<file path="src/rtl/ps2_keycode_rx.sv">
// PS/2 set-2 receiver that turns scan codes into a held HID keycode.
// Stop-bit pin edge to keycode update is SYNC_STAGES+3 clk cycles.
// No backpressure: the keyboard owns the pace, and each output is a one-cycle pulse or level.
module ps2_keycode_rx #(
    parameter int SYNC_STAGES    = 2,
    parameter int TIMEOUT_CYCLES = 50000
) (
    input  logic       clk,
    input  logic       reset,
    input  logic       ps2_clk,
    input  logic       ps2_data,
    output logic [7:0] keycode,
    output logic       key_valid,
    output logic [7:0] scan_code,
    output logic       scan_strobe,
    output logic       frame_err
);
    localparam int CW = $clog2(TIMEOUT_CYCLES + 1);
    localparam logic [CW-1:0] CNT_MAX = CW'(TIMEOUT_CYCLES - 1);

    typedef enum logic [1:0] {IDLE, DATA, PARITY, STOP} state_t;

    state_t                 state_q, state_d;
    logic [SYNC_STAGES-1:0] clk_sync_q, data_sync_q;
    logic                   prev_q, fall_q, bit_q;
    logic [2:0]             bitcnt_q, bitcnt_d;
    logic [7:0]             shift_q, shift_d;
    logic                   par_q, par_d;
    logic [CW-1:0]          cnt_q, cnt_d;
    logic [7:0]             scan_q, scan_d;
    logic                   strobe_q, strobe_d;
    logic                   ferr_q, ferr_d;
    logic [7:0]             key_q, key_d;
    logic                   kv_q, kv_d;
    logic                   ext_q, ext_d, brk_q, brk_d;
    logic                   timeout;
    logic [8:0]             hit_code;

    function automatic logic [8:0] lookup(input logic ext, input logic [7:0] b);
        logic [8:0] r;
        r = 9'h000;
        if (!ext) begin
            case (b)
                8'h1C:   r = {1'b1, 8'h04};
                8'h1B:   r = {1'b1, 8'h16};
                8'h23:   r = {1'b1, 8'h07};
                8'h1D:   r = {1'b1, 8'h1A};
                8'h29:   r = {1'b1, 8'h2C};
                default: r = 9'h000;
            endcase
        end else begin
            case (b)
                8'h75:   r = {1'b1, 8'h52};
                8'h72:   r = {1'b1, 8'h51};
                8'h6B:   r = {1'b1, 8'h50};
                8'h74:   r = {1'b1, 8'h4F};
                default: r = 9'h000;
            endcase
        end
        return r;
    endfunction

    // An edge always wins over a coincident timeout.
    assign timeout = (state_q != IDLE) && !fall_q && (cnt_q == CNT_MAX);

    always_comb begin
        state_d  = state_q;
        bitcnt_d = bitcnt_q;
        shift_d  = shift_q;
        par_d    = par_q;
        scan_d   = scan_q;
        strobe_d = 1'b0;
        ferr_d   = 1'b0;
        cnt_d    = cnt_q;
        if (state_q == IDLE || fall_q) begin
            cnt_d = '0;
        end else if (cnt_q != CNT_MAX) begin
            cnt_d = cnt_q + CW'(1);
        end
        if (fall_q) begin
            case (state_q)
                IDLE: begin
                    if (!bit_q) begin
                        state_d  = DATA;
                        bitcnt_d = 3'd0;
                    end
                end
                DATA: begin
                    shift_d  = {bit_q, shift_q[7:1]};
                    bitcnt_d = bitcnt_q + 3'd1;
                    if (bitcnt_q == 3'd7) state_d = PARITY;
                end
                PARITY: begin
                    par_d   = bit_q;
                    state_d = STOP;
                end
                STOP: begin
                    state_d = IDLE;
                    if (bit_q && (^{shift_q, par_q})) begin
                        scan_d   = shift_q;
                        strobe_d = 1'b1;
                    end else begin
                        ferr_d = 1'b1;
                    end
                end
                default: state_d = IDLE;
            endcase
        end else if (timeout) begin
            state_d = IDLE;
            ferr_d  = 1'b1;
        end
    end

    assign hit_code = lookup(ext_q, scan_q);

    // Prefix bytes only set flags; the byte after them is the one looked up.
    always_comb begin
        key_d = key_q;
        kv_d  = 1'b0;
        ext_d = ext_q;
        brk_d = brk_q;
        if (strobe_q) begin
            if (scan_q == 8'hE0) begin
                ext_d = 1'b1;
            end else if (scan_q == 8'hF0) begin
                brk_d = 1'b1;
            end else begin
                ext_d = 1'b0;
                brk_d = 1'b0;
                if (hit_code[8]) begin
                    if (brk_q) begin
                        if (key_q == hit_code[7:0]) key_d = 8'h00;
                    end else if (key_q != hit_code[7:0]) begin
                        key_d = hit_code[7:0];
                        kv_d  = 1'b1;
                    end
                end
            end
        end
    end

    always_ff @(posedge clk or posedge reset) begin
        if (reset) begin
            clk_sync_q  <= '1;
            data_sync_q <= '1;
            prev_q      <= 1'b1;
            fall_q      <= 1'b0;
            bit_q       <= 1'b1;
            state_q     <= IDLE;
            bitcnt_q    <= 3'd0;
            shift_q     <= 8'h00;
            par_q       <= 1'b0;
            cnt_q       <= '0;
            scan_q      <= 8'h00;
            strobe_q    <= 1'b0;
            ferr_q      <= 1'b0;
            key_q       <= 8'h00;
            kv_q        <= 1'b0;
            ext_q       <= 1'b0;
            brk_q       <= 1'b0;
        end else begin
            clk_sync_q  <= {clk_sync_q[SYNC_STAGES-2:0], ps2_clk};
            data_sync_q <= {data_sync_q[SYNC_STAGES-2:0], ps2_data};
            prev_q      <= clk_sync_q[SYNC_STAGES-1];
            fall_q      <= prev_q && !clk_sync_q[SYNC_STAGES-1];
            bit_q       <= data_sync_q[SYNC_STAGES-1];
            state_q     <= state_d;
            bitcnt_q    <= bitcnt_d;
            shift_q     <= shift_d;
            par_q       <= par_d;
            cnt_q       <= cnt_d;
            scan_q      <= scan_d;
            strobe_q    <= strobe_d;
            ferr_q      <= ferr_d;
            key_q       <= key_d;
            kv_q        <= kv_d;
            ext_q       <= ext_d;
            brk_q       <= brk_d;
        end
    end

    assign keycode     = key_q;
    assign key_valid   = kv_q;
    assign scan_code   = scan_q;
    assign scan_strobe = strobe_q;
    assign frame_err   = ferr_q;
endmodule

</file>
<file path="config.mk">
export PLATFORM = asap7
export DESIGN_NAME = ps2_keycode_rx
export DESIGN_NICKNAME = d
export VERILOG_FILES = /design/src/rtl/ps2_keycode_rx.sv
export SDC_FILE = /design/constraint.sdc
export NUM_CORES = 1
export LEC_CHECK = 0
export BUFFER_PORTS_ARGS = -buffer_cell BUFx2_ASAP7_75t_R
export CORE_MARGIN = 1
export CORE_UTILIZATION = 45
export CORNER = BC
export DETAILED_ROUTE_END_ITERATION = 7
export PLACE_DENSITY = 0.66
export SKIP_CTS_REPAIR_TIMING = 1
export SLEW_MARGIN = 20
export SYNTH_ARGS = -nofsm -noshare
export SYNTH_HDL_FRONTEND = slang
export SYNTH_SLANG_ARGS = --single-unit
export TNS_END_PERCENT = 30
</file>
<file path="constraint.sdc">
# times in ps, capacitances in fF
create_clock -name clk -period 389 [get_ports clk]
set_input_delay 38.9 -clock clk [delete_from_list [all_inputs] [get_ports clk]]
set_output_delay 38.9 -clock clk [all_outputs]
set_load 1 [all_outputs]
</file>
<file path="asap7_excerpts/config.mk">
# From asap7/config.mk (excerpt)
# The design's config.mk overrides what is set with ?=.
export DONT_USE_CELLS          = *x1p*_ASAP7* *xp*_ASAP7*
export DONT_USE_CELLS          += SDF* ICG*
export PLACE_DENSITY ?= 0.60
export MIN_ROUTING_LAYER       ?= M2
export MIN_CLK_ROUTING_LAYER   ?= M4
export MAX_ROUTING_LAYER       ?= M7
</file>
<file path="asap7_excerpts/tech.lef">
# From asap7/lef/asap7_tech_1x_201209.lef (excerpt)
LAYER M1
  TYPE ROUTING ;
  DIRECTION VERTICAL ;
  PITCH 0.036 ;
  WIDTH 0.018 ;
END M1
LAYER M2
  TYPE ROUTING ;
  DIRECTION HORIZONTAL ;
  WIDTH 0.018 ;
  PITCH 0.045 0.036 ;
END M2
LAYER M3
  TYPE ROUTING ;
  DIRECTION VERTICAL ;
  PITCH 0.036 ;
  WIDTH 0.018 ;
END M3
LAYER M4
  TYPE ROUTING ;
  DIRECTION HORIZONTAL ;
  PITCH 0.048 ;
  WIDTH 0.024 ;
END M4
LAYER M5
  TYPE ROUTING ;
  DIRECTION VERTICAL ;
  PITCH 0.048 ;
  WIDTH 0.024 ;
END M5
LAYER M6
  TYPE ROUTING ;
  DIRECTION HORIZONTAL ;
  PITCH 0.064 ;
  WIDTH 0.032 ;
END M6
LAYER M7
  TYPE ROUTING ;
  DIRECTION VERTICAL ;
  PITCH 0.064 ;
  WIDTH 0.032 ;
  TYPE ROUTING ;
  DIRECTION VERTICAL ;
END M7
# From asap7/lef/asap7sc7p5t_28_R_1x_220121a.lef (excerpt)
SITE asap7sc7p5t
  CLASS CORE ;
  SIZE 0.054 BY 0.270 ;
END asap7sc7p5t
</file>
<file path="asap7_excerpts/setRC.tcl">
# From asap7/setRC.tcl (excerpt)
# Resistance in kohm and capacitance in fF, per um of wire. Final timing uses extracted values instead.
set_layer_rc -layer M2 -resistance 4.62311E-02 -capacitance 1.84542E-01
set_layer_rc -layer M3 -resistance 3.63251E-02 -capacitance 1.53955E-01
set_layer_rc -layer M4 -resistance 2.03083E-02 -capacitance 1.89434E-01
set_layer_rc -layer M5 -resistance 1.93005E-02 -capacitance 1.71593E-01
set_layer_rc -layer M6 -resistance 1.18619E-02 -capacitance 1.76146E-01
set_layer_rc -layer M7 -resistance 1.25311E-02 -capacitance 1.47030E-01
set_wire_rc -signal -resistance 3.23151E-02 -capacitance 1.73323E-01
set_wire_rc -clock -resistance 5.13971E-02 -capacitance 1.44549E-01
</file>
<file path="asap7_excerpts/cells.lib">
/* Parts of the Liberty data used for synthesis and timing (excerpt, values as in the source).
   Cells: for some kinds of gate, the type with the most instances after synthesis (run 1). Some
   cells of the worst setup path after synthesis (run 1) are included. Delay tables are given for
   some arcs of that path, cut to the rows and columns near its slews and loads. All files have the
   units and conditions of the first. Other cells, attributes and tables are omitted. */
/* asap7/lib/NLDM/asap7sc7p5t_INVBUF_RVT_FF_nldm_220122.lib.gz */
library (asap7sc7p5t_INVBUF_RVT_FF_nldm_211120) {
  delay_model : table_lookup;
  capacitive_load_unit (1,ff);
  leakage_power_unit : "1pW";
  time_unit : "1ps";
  voltage_unit : "1V";
  input_threshold_pct_fall : 50;
  input_threshold_pct_rise : 50;
  nom_temperature : 0;
  nom_voltage : 0.77;
  output_threshold_pct_fall : 50;
  output_threshold_pct_rise : 50;
  slew_lower_threshold_pct_fall : 10;
  slew_lower_threshold_pct_rise : 10;
  slew_upper_threshold_pct_fall : 90;
  slew_upper_threshold_pct_rise : 90;
  operating_conditions (PVT_0P77V_0C) {
    process : 1;
    temperature : 0;
    voltage : 0.77;
  }
  cell (INVx1_ASAP7_75t_R) {
    area : 0.04374;
    leakage_power () {
      value : 32.6162;
    }
    pin (Y) {
      direction : output;
      function : "!A";
    }
    pin (A) {
      direction : input;
      capacitance : 0.683716;
    }
  }
}
/* asap7/lib/NLDM/asap7sc7p5t_OA_RVT_FF_nldm_211120.lib.gz */
library (asap7sc7p5t_OA_RVT_FF_nldm_211120) {
  lu_table_template (delay_template_7x7_x1) {
    variable_1 : input_net_transition;
    variable_2 : total_output_net_capacitance;
  }
  cell (OAI21x1_ASAP7_75t_R) {
    area : 0.11664;
    pin (Y) {
      direction : output;
      function : "(!A1 * !A2) + (!B)";
      timing () {
        related_pin : "A2";
        timing_sense : negative_unate;
        timing_type : combinational;
        cell_rise (delay_template_7x7_x1) {
          index_1 ("5, 10, 20, 40");
          index_2 ("0.72, 1.44");
          values ( \
            "7.62249, 9.5004", \
            "8.79694, 10.7015", \
            "10.6223, 12.7978", \
            "13.2696, 15.9262" \
          );
        }
      }
    }
    pin (A1) {
      direction : input;
      capacitance : 1.23921;
    }
    pin (A2) {
      direction : input;
      capacitance : 1.07892;
    }
    pin (B) {
      direction : input;
      capacitance : 1.37889;
    }
  }
}
/* asap7/lib/NLDM/asap7sc7p5t_SIMPLE_RVT_FF_nldm_211120.lib.gz */
library (asap7sc7p5t_SIMPLE_RVT_FF_nldm_250407) {
  lu_table_template (delay_template_7x7) {
    variable_1 : input_net_transition;
    variable_2 : total_output_net_capacitance;
  }
  cell (AND3x2_ASAP7_75t_R) {
    area : 0.10206;
    pin (Y) {
      direction : output;
      function : "(A * B * C)";
      timing () {
        related_pin : "C";
        timing_sense : positive_unate;
        timing_type : combinational;
        cell_rise (delay_template_7x7) {
          index_1 ("5, 10, 20");
          index_2 ("1.44, 2.88");
          values ( \
            "20.8595, 23.7911", \
            "21.5565, 24.4839", \
            "22.8341, 25.763" \
          );
        }
      }
    }
    pin (A) {
      direction : input;
      capacitance : 0.654126;
    }
    pin (B) {
      direction : input;
      capacitance : 0.612335;
    }
    pin (C) {
      direction : input;
      capacitance : 0.645518;
    }
  }
  cell (OR3x1_ASAP7_75t_R) {
    area : 0.08748;
    cell_leakage_power : 72.8067;
    leakage_power () {
      value : 72.8067;
    }
    pin (Y) {
      direction : output;
      function : "(A) + (B) + (C)";
      timing () {
        related_pin : "C";
        timing_sense : positive_unate;
        timing_type : combinational;
        cell_fall (delay_template_7x7) {
          index_1 ("5, 10, 20, 40");
          index_2 ("0.72, 1.44, 2.88, 5.76, 11.52");
          values ( \
            "19.7481, 22.3152, 26.5745, 33.9556, 47.627", \
            "20.6325, 23.1986, 27.4568, 34.8433, 48.5186", \
            "22.3352, 24.8895, 29.1497, 36.5426, 50.231", \
            "24.8863, 27.5249, 31.9081, 39.4055, 53.1461" \
          );
        }
      }
    }
    pin (A) {
      direction : input;
      capacitance : 0.653695;
    }
    pin (B) {
      direction : input;
      capacitance : 0.613187;
    }
    pin (C) {
      direction : input;
      capacitance : 0.646268;
    }
  }
  cell (OR3x2_ASAP7_75t_R) {
    area : 0.10206;
    pin (Y) {
      direction : output;
      function : "(A) + (B) + (C)";
      timing () {
        related_pin : "C";
        timing_sense : positive_unate;
        timing_type : combinational;
        cell_fall (delay_template_7x7) {
          index_1 ("5, 10, 20");
          index_2 ("2.88, 5.76, 11.52");
          values ( \
            "27.352, 32.0677, 39.999", \
            "28.2422, 32.9567, 40.8896", \
            "29.9376, 34.6591, 42.5824" \
          );
        }
      }
    }
    pin (A) {
      direction : input;
      capacitance : 0.654571;
    }
    pin (B) {
      direction : input;
      capacitance : 0.613134;
    }
    pin (C) {
      direction : input;
      capacitance : 0.643408;
    }
  }
}
/* asap7/lib/NLDM/asap7sc7p5t_SEQ_RVT_FF_nldm_220123.lib */
library (asap7sc7p5t_SEQ_RVT_FF_nldm_220123) {
  lu_table_template (delay_template_7x7) {
    variable_1 : input_net_transition;
    variable_2 : total_output_net_capacitance;
  }
  cell (DFFASRHQNx1_ASAP7_75t_R) {
    area : 0.37908;
    leakage_power () {
      value : 190.671;
    }
    pin (QN) {
      direction : output;
      function : "IQN";
      timing () {
        related_pin : "CLK";
        timing_sense : non_unate;
        timing_type : rising_edge;
        cell_fall (delay_template_7x7) {
          index_1 ("5, 10");
          index_2 ("2.88, 5.76");
          values ( \
            "46.7566, 56.3899", \
            "48.2945, 57.9249" \
          );
        }
      }
    }
    pin (CLK) {
      direction : input;
      capacitance : 0.503152;
    }
    pin (D) {
      direction : input;
      capacitance : 0.623429;
    }
    pin (RESETN) {
      direction : input;
      capacitance : 0.802909;
    }
    pin (SETN) {
      direction : input;
      capacitance : 1.16446;
    }
    ff (IQN,IQNN) {
      clear : "!SETN";
      clocked_on : "CLK";
      next_state : "!D";
      preset : "!RESETN";
    }
  }
}
</file>
The excerpt's cells in the synthesized netlist (run 1):

Cells by type
* DFFASRHQNx1: count 57, area 21.608 µm²
* INVx1: count 32, area 1.400 µm²
* OR3x1: count 26, area 2.274 µm²
* OAI21x1: count 10, area 1.166 µm²
* AND3x2: count 1, area 0.102 µm²
* OR3x2: count 1, area 0.102 µm²
* types not in the excerpt (32): count 201, area 20.674 µm²
* all cells: count 328, area 47.327 µm²

Cell delays on the worst setup path before layout (run 1):

No wires, ideal clock.

* path kind: reg-to-reg
* clock arrival at the launching flip-flop: 0.0 ps

Arc by arc
* DFFASRHQNx1: pins CLK -> QN, transitions rise -> fall, input transition 0.0 ps, fanout 6, load 4.75 fF, cell delay 51.5 ps
* OR5x1: pins A -> Y, transitions fall -> fall, input transition 35.7 ps, fanout 4, load 3.24 fF, cell delay 41.7 ps
* OR3x1: pins C -> Y, transitions fall -> fall, input transition 24.6 ps, fanout 4, load 2.90 fF, cell delay 29.8 ps
* OR3x1: pins C -> Y, transitions fall -> fall, input transition 19.3 ps, fanout 4, load 2.90 fF, cell delay 29.1 ps
* OR3x1: pins C -> Y, transitions fall -> fall, input transition 19.3 ps, fanout 3, load 2.25 fF, cell delay 27.2 ps
* OR2x2: pins B -> Y, transitions fall -> fall, input transition 16.3 ps, fanout 4, load 2.90 fF, cell delay 22.1 ps
* OR3x2: pins C -> Y, transitions fall -> fall, input transition 11.8 ps, fanout 5, load 4.50 fF, cell delay 31.2 ps
* OAI21x1: pins A2 -> Y, transitions fall -> rise, input transition 18.1 ps, fanout 1, load 0.65 fF, cell delay 10.1 ps
* AND3x2: pins C -> Y, transitions rise -> rise, input transition 16.5 ps, fanout 1, load 0.62 fF, cell delay 20.7 ps

* arrival time: 263.3 ps
* data required time: 374.2 ps
* path slack: 110.9 ps

==> flow_metrics.env, run 1 <==
export IMPL_dieArea_um2=150.2
export IMPL_ys_flop_type="DFFASRHQNx1"
export IMPL_post_place_ws_ps=101.8
export IMPL_start_util_pct=46.42
export IMPL_netlist_top_cell_by_area="DFFASRHQNx1"
export IMPL_htree_levels=3
export IMPL_pin_count=23
export IMPL_ys_types=38
export IMPL_use_m4_pct=1.951
export IMPL_setup_ws_ps=96.28
export IMPL_synthTopCellsByArea="DFFASRHQNx1 (46%), OR3x1 (4.8%), NAND2x1 (4.4%)"
export IMPL_fin_crit_sh_pct=75.25
export IMPL_globalRoute_busiestLayer="M2"
export IMPL_syn_area_um2=47.33
export IMPL_yosys_warnings=1
export IMPL_hold_viol_final=0
export IMPL_setup_violations=0
export IMPL_m3_usage_pct=13.52
export IMPL_synthArstFlopShare_pct=100.0
export IMPL_worstPathRequired_ps=419
export IMPL_gr_usage_m2_pct=15.14
export IMPL_ir_drop_mv=4.127
export IMPL_syn_area_per_cell_um2=0.1443
export IMPL_diodes=0
export IMPL_crit_type="flip-flop to flip-flop"
export IMPL_clock_latency_ps=44
export IMPL_core_area_um2=102.0
export IMPL_cellLeakagePower_nw=27.34
export IMPL_postSynthCellCount=328
export IMPL_cts_tree="done"
export IMPL_hold_path_class="primary input to flip-flop"
export IMPL_rsz0062_at_grt="false"
export IMPL_nNetsFinal=411
export IMPL_outcome="finished clean"
export IMPL_port_buffers=21
export IMPL_end_kind="flip-flop"
export IMPL_die_h_um=12.26
export IMPL_path_clk_slew_ps=21
export IMPL_overflow=0
export IMPL_routed_wirelength_um=782
export IMPL_final_antenna_net_count=0
export IMPL_viasPerCell=6.488
export IMPL_tritoncts_num_buffers=9
export IMPL_gp_congestion=0.5092
export IMPL_period_needed_ps=292.7
export IMPL_drc=0
export IMPL_start_kind="flip-flop"
export IMPL_final_setup_tns_ps=0
export IMPL_fin_skew_ps=3.699
export IMPL_cts_root_buffer="BUFx2"
export IMPL_final_cell_mix="DFFASRHQNx1 (57), TIEHIx1 (57), BUFx2 (34)"
export IMPL_slew_viol_final=0
export IMPL_hold_slack_ps=14.84
export IMPL_drive_gt1_share_pct=28.29
export IMPL_maxCapViolations=0
export IMPL_rows=37
export IMPL_fmax_ghz=3.416
export IMPL_via_count=3140
export IMPL_grt_usage_pct=6.721
export IMPL_fill_cells=560
export IMPL_drtIter0Drc=87
export IMPL_tightest_slew_ps=183.0
export IMPL_grt_pass1_vias=2872
export IMPL_arrival_ps=323
export IMPL_cts_buffer_depth=2
export IMPL_p_total_uw=714.7
export IMPL_grt_pass1_wl_um=1314
export IMPL_hpwl_um=571.7
export IMPL_ys_ff_latch=57
export IMPL_wire_per_inst_um=1.616
export IMPL_ys_seq_area_share_pct=45.66
export IMPL_firstDrtPassIters=3
export IMPL_clock_sinks=57
export IMPL_die_w_um=12.26
export IMPL_cp_max_fo=6
export IMPL_power_density_mw_per_mm2=13160
export IMPL_grt_max_degree=32
export IMPL_synth_top_area_share_pct=45.66
export IMPL_utilization_pct=53.25
export IMPL_syn_to_final_growth_pct=14.72
export IMPL_worst_slew_margin_rel_pct=42.80
[synth_stat cells (2+ instances only)]
cell	instances
AND2x2	20
DFFASRHQNx1	57
OR5x1	3
AND5x1	5
AO221x1	3
OR4x1	7
AOI22x1	7
XNOR2x2	11
AOI21x1	10
AND3x1	17
AO21x1	11
INVx1	32
OA21x2	17
OAI21x1	10
AND4x1	10
NOR2x1	6
INVx2	6
OA211x2	2
NAND2x1	24
AOI211x1	2
BUFx2	11
OR2x2	14
OR3x1	26
XOR2x2	3
[layout make-up]
cell class	count	area (µm²)	area share [%]
multi-input cells	217	22.73	41.86
flip-flops and latches	57	21.61	39.80
tie cells	58	2.537	4.672
well taps	74	2.158	3.974
repair buffers	26	1.910	3.518
inverters	38	1.750	3.222
clock buffers	13	1.531	2.820
clock inverters	1	0.07290	0.1343
[final timing paths]
| path | end | startpoint | slack [ps] | depth (start not counted) |
|---|---|---|---|---|
| min reg2reg | clk_sync_q[1]$_DFF_PP1_ | clk_sync_q[0]$_DFF_PP1_ | 29 | 1 |
| min in group asynchronous | cnt_q[7]$_DFFE_PP0P_ | reset | 34 | 2 |
| max | cnt_q[15]$_DFFE_PP0P_ | cnt_q[0]$_DFFE_PP0P_ | 96 | 8 |
| max in group asynchronous | ext_q$_DFFE_PP0P_ | reset | 267 | 3 |
| min | data_sync_q[0]$_DFF_PP1_ | ps2_data | 15 | 3 |
| max reg2reg | cnt_q[15]$_DFFE_PP0P_ | cnt_q[0]$_DFFE_PP0P_ | 96 | 8 |
[stage by stage]
stage,instance area (µm²),std cells
after global placement,52.40,466
after CTS,54.00,480
after detailed placement,52.40,466
final,54.30,484
after global routing,54.30,484
after floorplan,49.78,384
[critical path, stage by stage, from the launching register on]
cell,delay [ps]
DFFASRHQNx1,59
OR5x1,44
OR3x1,31
OR3x1,30
OR3x1,28
OR2x2,23
OR3x2,32
OAI21x1,11
AND3x2,21
[sequential cells by signal, summed over array words and instances, names as in the netlist]
register / flops
data_sync_q: 2
keycode: 7
prev_q: 1
state_q: 2
frame_err: 1
scan_code: 8
ext_q: 1
bit_q: 1
bitcnt_q: 3
brk_q: 1
shift_q: 8
par_q: 1
key_valid: 1
clk_sync_q: 2
fall_q: 1
cnt_q: 16
scan_strobe: 1
[power by group]
group	internal, mW	total (mW)	switching (mW)
clock network	0.0951	0.175	0.0799
registers	0.203	0.257	0.0541
logic	0.150	0.282	0.132
[layer usage]
layer | share of wire, % | wire (µm)
M4 | 5.0 | 39
M7 | 0 | 0
M6 | 0 | 0
M5 | 2.3 | 18
M3 | 52 | 410
M2 | 40 | 312
[cell families (layout without fill, tap and decap cells)]
| kind of cell | count (synthesis) | after routing | share of synthesized area (%) |
|---|---|---|---|
| buffers and inverters | 52 | 78 | 6.131 |
| other | 2 | 58 | 0.1848 |
| xor gates and xnor gates | 15 | 15 | 5.114 |
| and+or+nand+nor | 137 | 137 | 27.14 |
| DFF | 57 | 57 | 45.66 |
| AOI/OAI and AO/OA | 65 | 65 | 15.77 |
Power figures use the tool's default switching activity.
==> run 2, diff against run 1 <==
--- a/config.mk
+++ b/config.mk
@@ -10,7 +10,7 @@
 export CORE_UTILIZATION = 45
 export CORNER = BC
 export DETAILED_ROUTE_END_ITERATION = 7
-export PLACE_DENSITY = 0.66
+export PLACE_DENSITY = 0.68
 export SKIP_CTS_REPAIR_TIMING = 1
 export SLEW_MARGIN = 20
 export SYNTH_ARGS = -nofsm -noshare
==> constraint.sdc (replaced) <==
# times in ps, capacitances in fF
create_clock -name clk -period 262 [get_ports clk]
set_input_delay 26.2 -clock clk [delete_from_list [all_inputs] [get_ports clk]]
set_output_delay 26.2 -clock clk [all_outputs]
set_load 1 [all_outputs]
==> run 2 against run 1 <==
  * Combinational power grew 92%
  * Total power rose by 68%
  * Worst setup slack got worse by 95 ps
  * Design area is 9.0% higher
  * Wire length rose by 11%
  * Clock-buffer cell count increased by 2
  * Global-route usage up 0.47 points
  * Critical path depth rose by 1
  * Sequential power up 43%
  * Final cell count increased by 9.3%
==> flow_metrics.env, run 2 (synthesized netlist as in run 1, its figures left out) <==
export IMPL_slowest_delay_ps=53
export IMPL_multiInputGateArea_um2=23.44
export IMPL_outcome="finished clean"
export IMPL_path_clk_slew_ps=22
export IMPL_cp_max_fo=6
export IMPL_cts_root_buffer="BUFx2"
export IMPL_hold_slack_ps=13.72
export IMPL_p_total_mw=1.201
export IMPL_rows=37
export IMPL_viasPerCell=6.448
export IMPL_fin_cells=529
export IMPL_ir_drop_mv=6.846
export IMPL_hold_path_class="primary input to flip-flop"
export IMPL_start_util_pct=46.42
export IMPL_hold_viol_final=0
export IMPL_dp_cells=501
export IMPL_clock_sinks=57
export IMPL_largest_register="cnt_q"
export IMPL_syn_to_final_growth_pct=25.01
export IMPL_hpwl_um=633.8
export IMPL_power_density_mw_per_mm2=20300
export IMPL_pin_count=23
export IMPL_worstPathCellList="INVx1 -> OR4x1 -> OA21x2 -> AOI22x1 -> XNOR2x2 -> AND5x2 -> BUFx6f -> AOI22x1 -> AO221x1"
export IMPL_drc=0
export IMPL_final_setup_tns_ps=0
export IMPL_routed_wirelength_um=871
export IMPL_drive_gt1_share_pct=35.60
export IMPL_overflow=0
export IMPL_final_cell_mix="DFFASRHQNx1 (57), TIEHIx1 (57), BUFx3 (37)"
export IMPL_cellLeakagePower_nw=34.10
export IMPL_fin_skew_ps=3.303
export IMPL_htree_levels=3
export IMPL_worst_slew_margin_rel_pct=54.20
export IMPL_maxCapViolations=0
export IMPL_cts_buffer_depth=2
export IMPL_firstDrtPassIters=3
export IMPL_period_needed_ps=261.0
export IMPL_setup_violations=0
export IMPL_end_kind="flip-flop"
export IMPL_largest_register_ffs=16
export IMPL_die_h_um=12.26
export IMPL_dieArea_um2=150.2
export IMPL_port_buffers=21
export IMPL_cp_slowest_cell="DFFASRHQNx1"
export IMPL_cts_tree="done"
export IMPL_die_w_um=12.26
export IMPL_grt_usage_pct=7.193
export IMPL_drtIter0Drc=107
export IMPL_diodes=0
export IMPL_slew_viol_final=0
export IMPL_start_kind="flip-flop"
export IMPL_rsz0062_at_grt="true"
export IMPL_tightest_slew_ps=146.5
export IMPL_wire_per_inst_um=1.647
export IMPL_fin_crit_sh_pct=99.63
export IMPL_fill_cells=526
export IMPL_core_area_um2=102.0
export IMPL_fmax_ghz=3.831
export IMPL_clock_latency_ps=45
export IMPL_critPathTopFamily="compound AO/OA/AOI/OAI gates"
export IMPL_gp_congestion=0.4923
export IMPL_crit_type="flip-flop to flip-flop"
export IMPL_crit_buf_inv=2
export IMPL_nNetsFinal=455
export IMPL_grt_pass1_wl_um=1410
export IMPL_arrival_ps=292
export IMPL_via_count=3411
export IMPL_layout_area_seq_um2=21.61
export IMPL_grt_max_degree=29
export IMPL_final_antenna_net_count=0
export IMPL_path_common_cell="AOI22x1"
export IMPL_grt_pass1_vias=3107
export IMPL_worstPathRequired_ps=293
export IMPL_tritoncts_num_buffers=9
run 2: cell count changes in the layout (fill, tap and decap cells not counted), moves of 2 or more:
cell    delta
AND5x2     +2
BUFx8      +2
BUFx2      +2
BUFx6f     +4
BUFx3     +36
run 2: cell type report:
type,count,share of cell area [%]
sequential,57,36.52
tap,74,3.647
tie,58,4.288
timing repair buffer,68,9.783
inverter,38,2.957
multi-input combinational,219,39.63
clock buffer,15,3.179
run 2: routing by layer:
layer	vias up	track usage, %	routed length [µm]
M1	1315	-	-
M2	1892	15.12	315
M3	174	15.48	473
M4	30	2.085	61
M5	0	2.294	21
M6	0	0	0
M7	-	0	0
run 2: power by group:
part,internal [mW],switching (mW),total [mW]
Sequential,0.302,0.0664,0.368
Combinational,0.305,0.237,0.542
Clock,0.173,0.118,0.291
run 2: path summary, 6_finish.rpt:
check,startpoint,end,slack [ps],cells past startpoint
setup / recovery,scan_code[6]$_DFFE_PP0P_,keycode[4]$_DFFE_PP0P_,1,9
hold / removal,ps2_data,data_sync_q[0]$_DFF_PP1_,14,4
min in group asynchronous,reset,key_valid$_DFF_PP0_,14,2
setup reg to reg,scan_code[6]$_DFFE_PP0P_,keycode[4]$_DFFE_PP0P_,1,9
max in group asynchronous,reset,shift_q[4]$_DFFE_PP0P_,178,3
hold reg to reg,data_sync_q[1]$_DFF_PP1_,bit_q$_DFF_PP1_,32,1
run 2: stage by stage:
step | instance area, µm² | util (%) | worst slack, ps
2_1_floorplan | 49.78 | - | -16.11
3_3_place_gp | 55.58 | 54.51 | 2.085
3_5_place_dp | 55.58 | 54.51 | -2.231
4_1_cts | 57.46 | 56.36 | -4.807
5_1_grt | 59.17 | 58.03 | -2.702
6_report | 59.17 | 58.03 | 0.9762
run 2: worst min-delay path, cell delays in order:
cell and delay (ps):
BUFx2 10, BUFx2 12, BUFx2 12, BUFx2 12
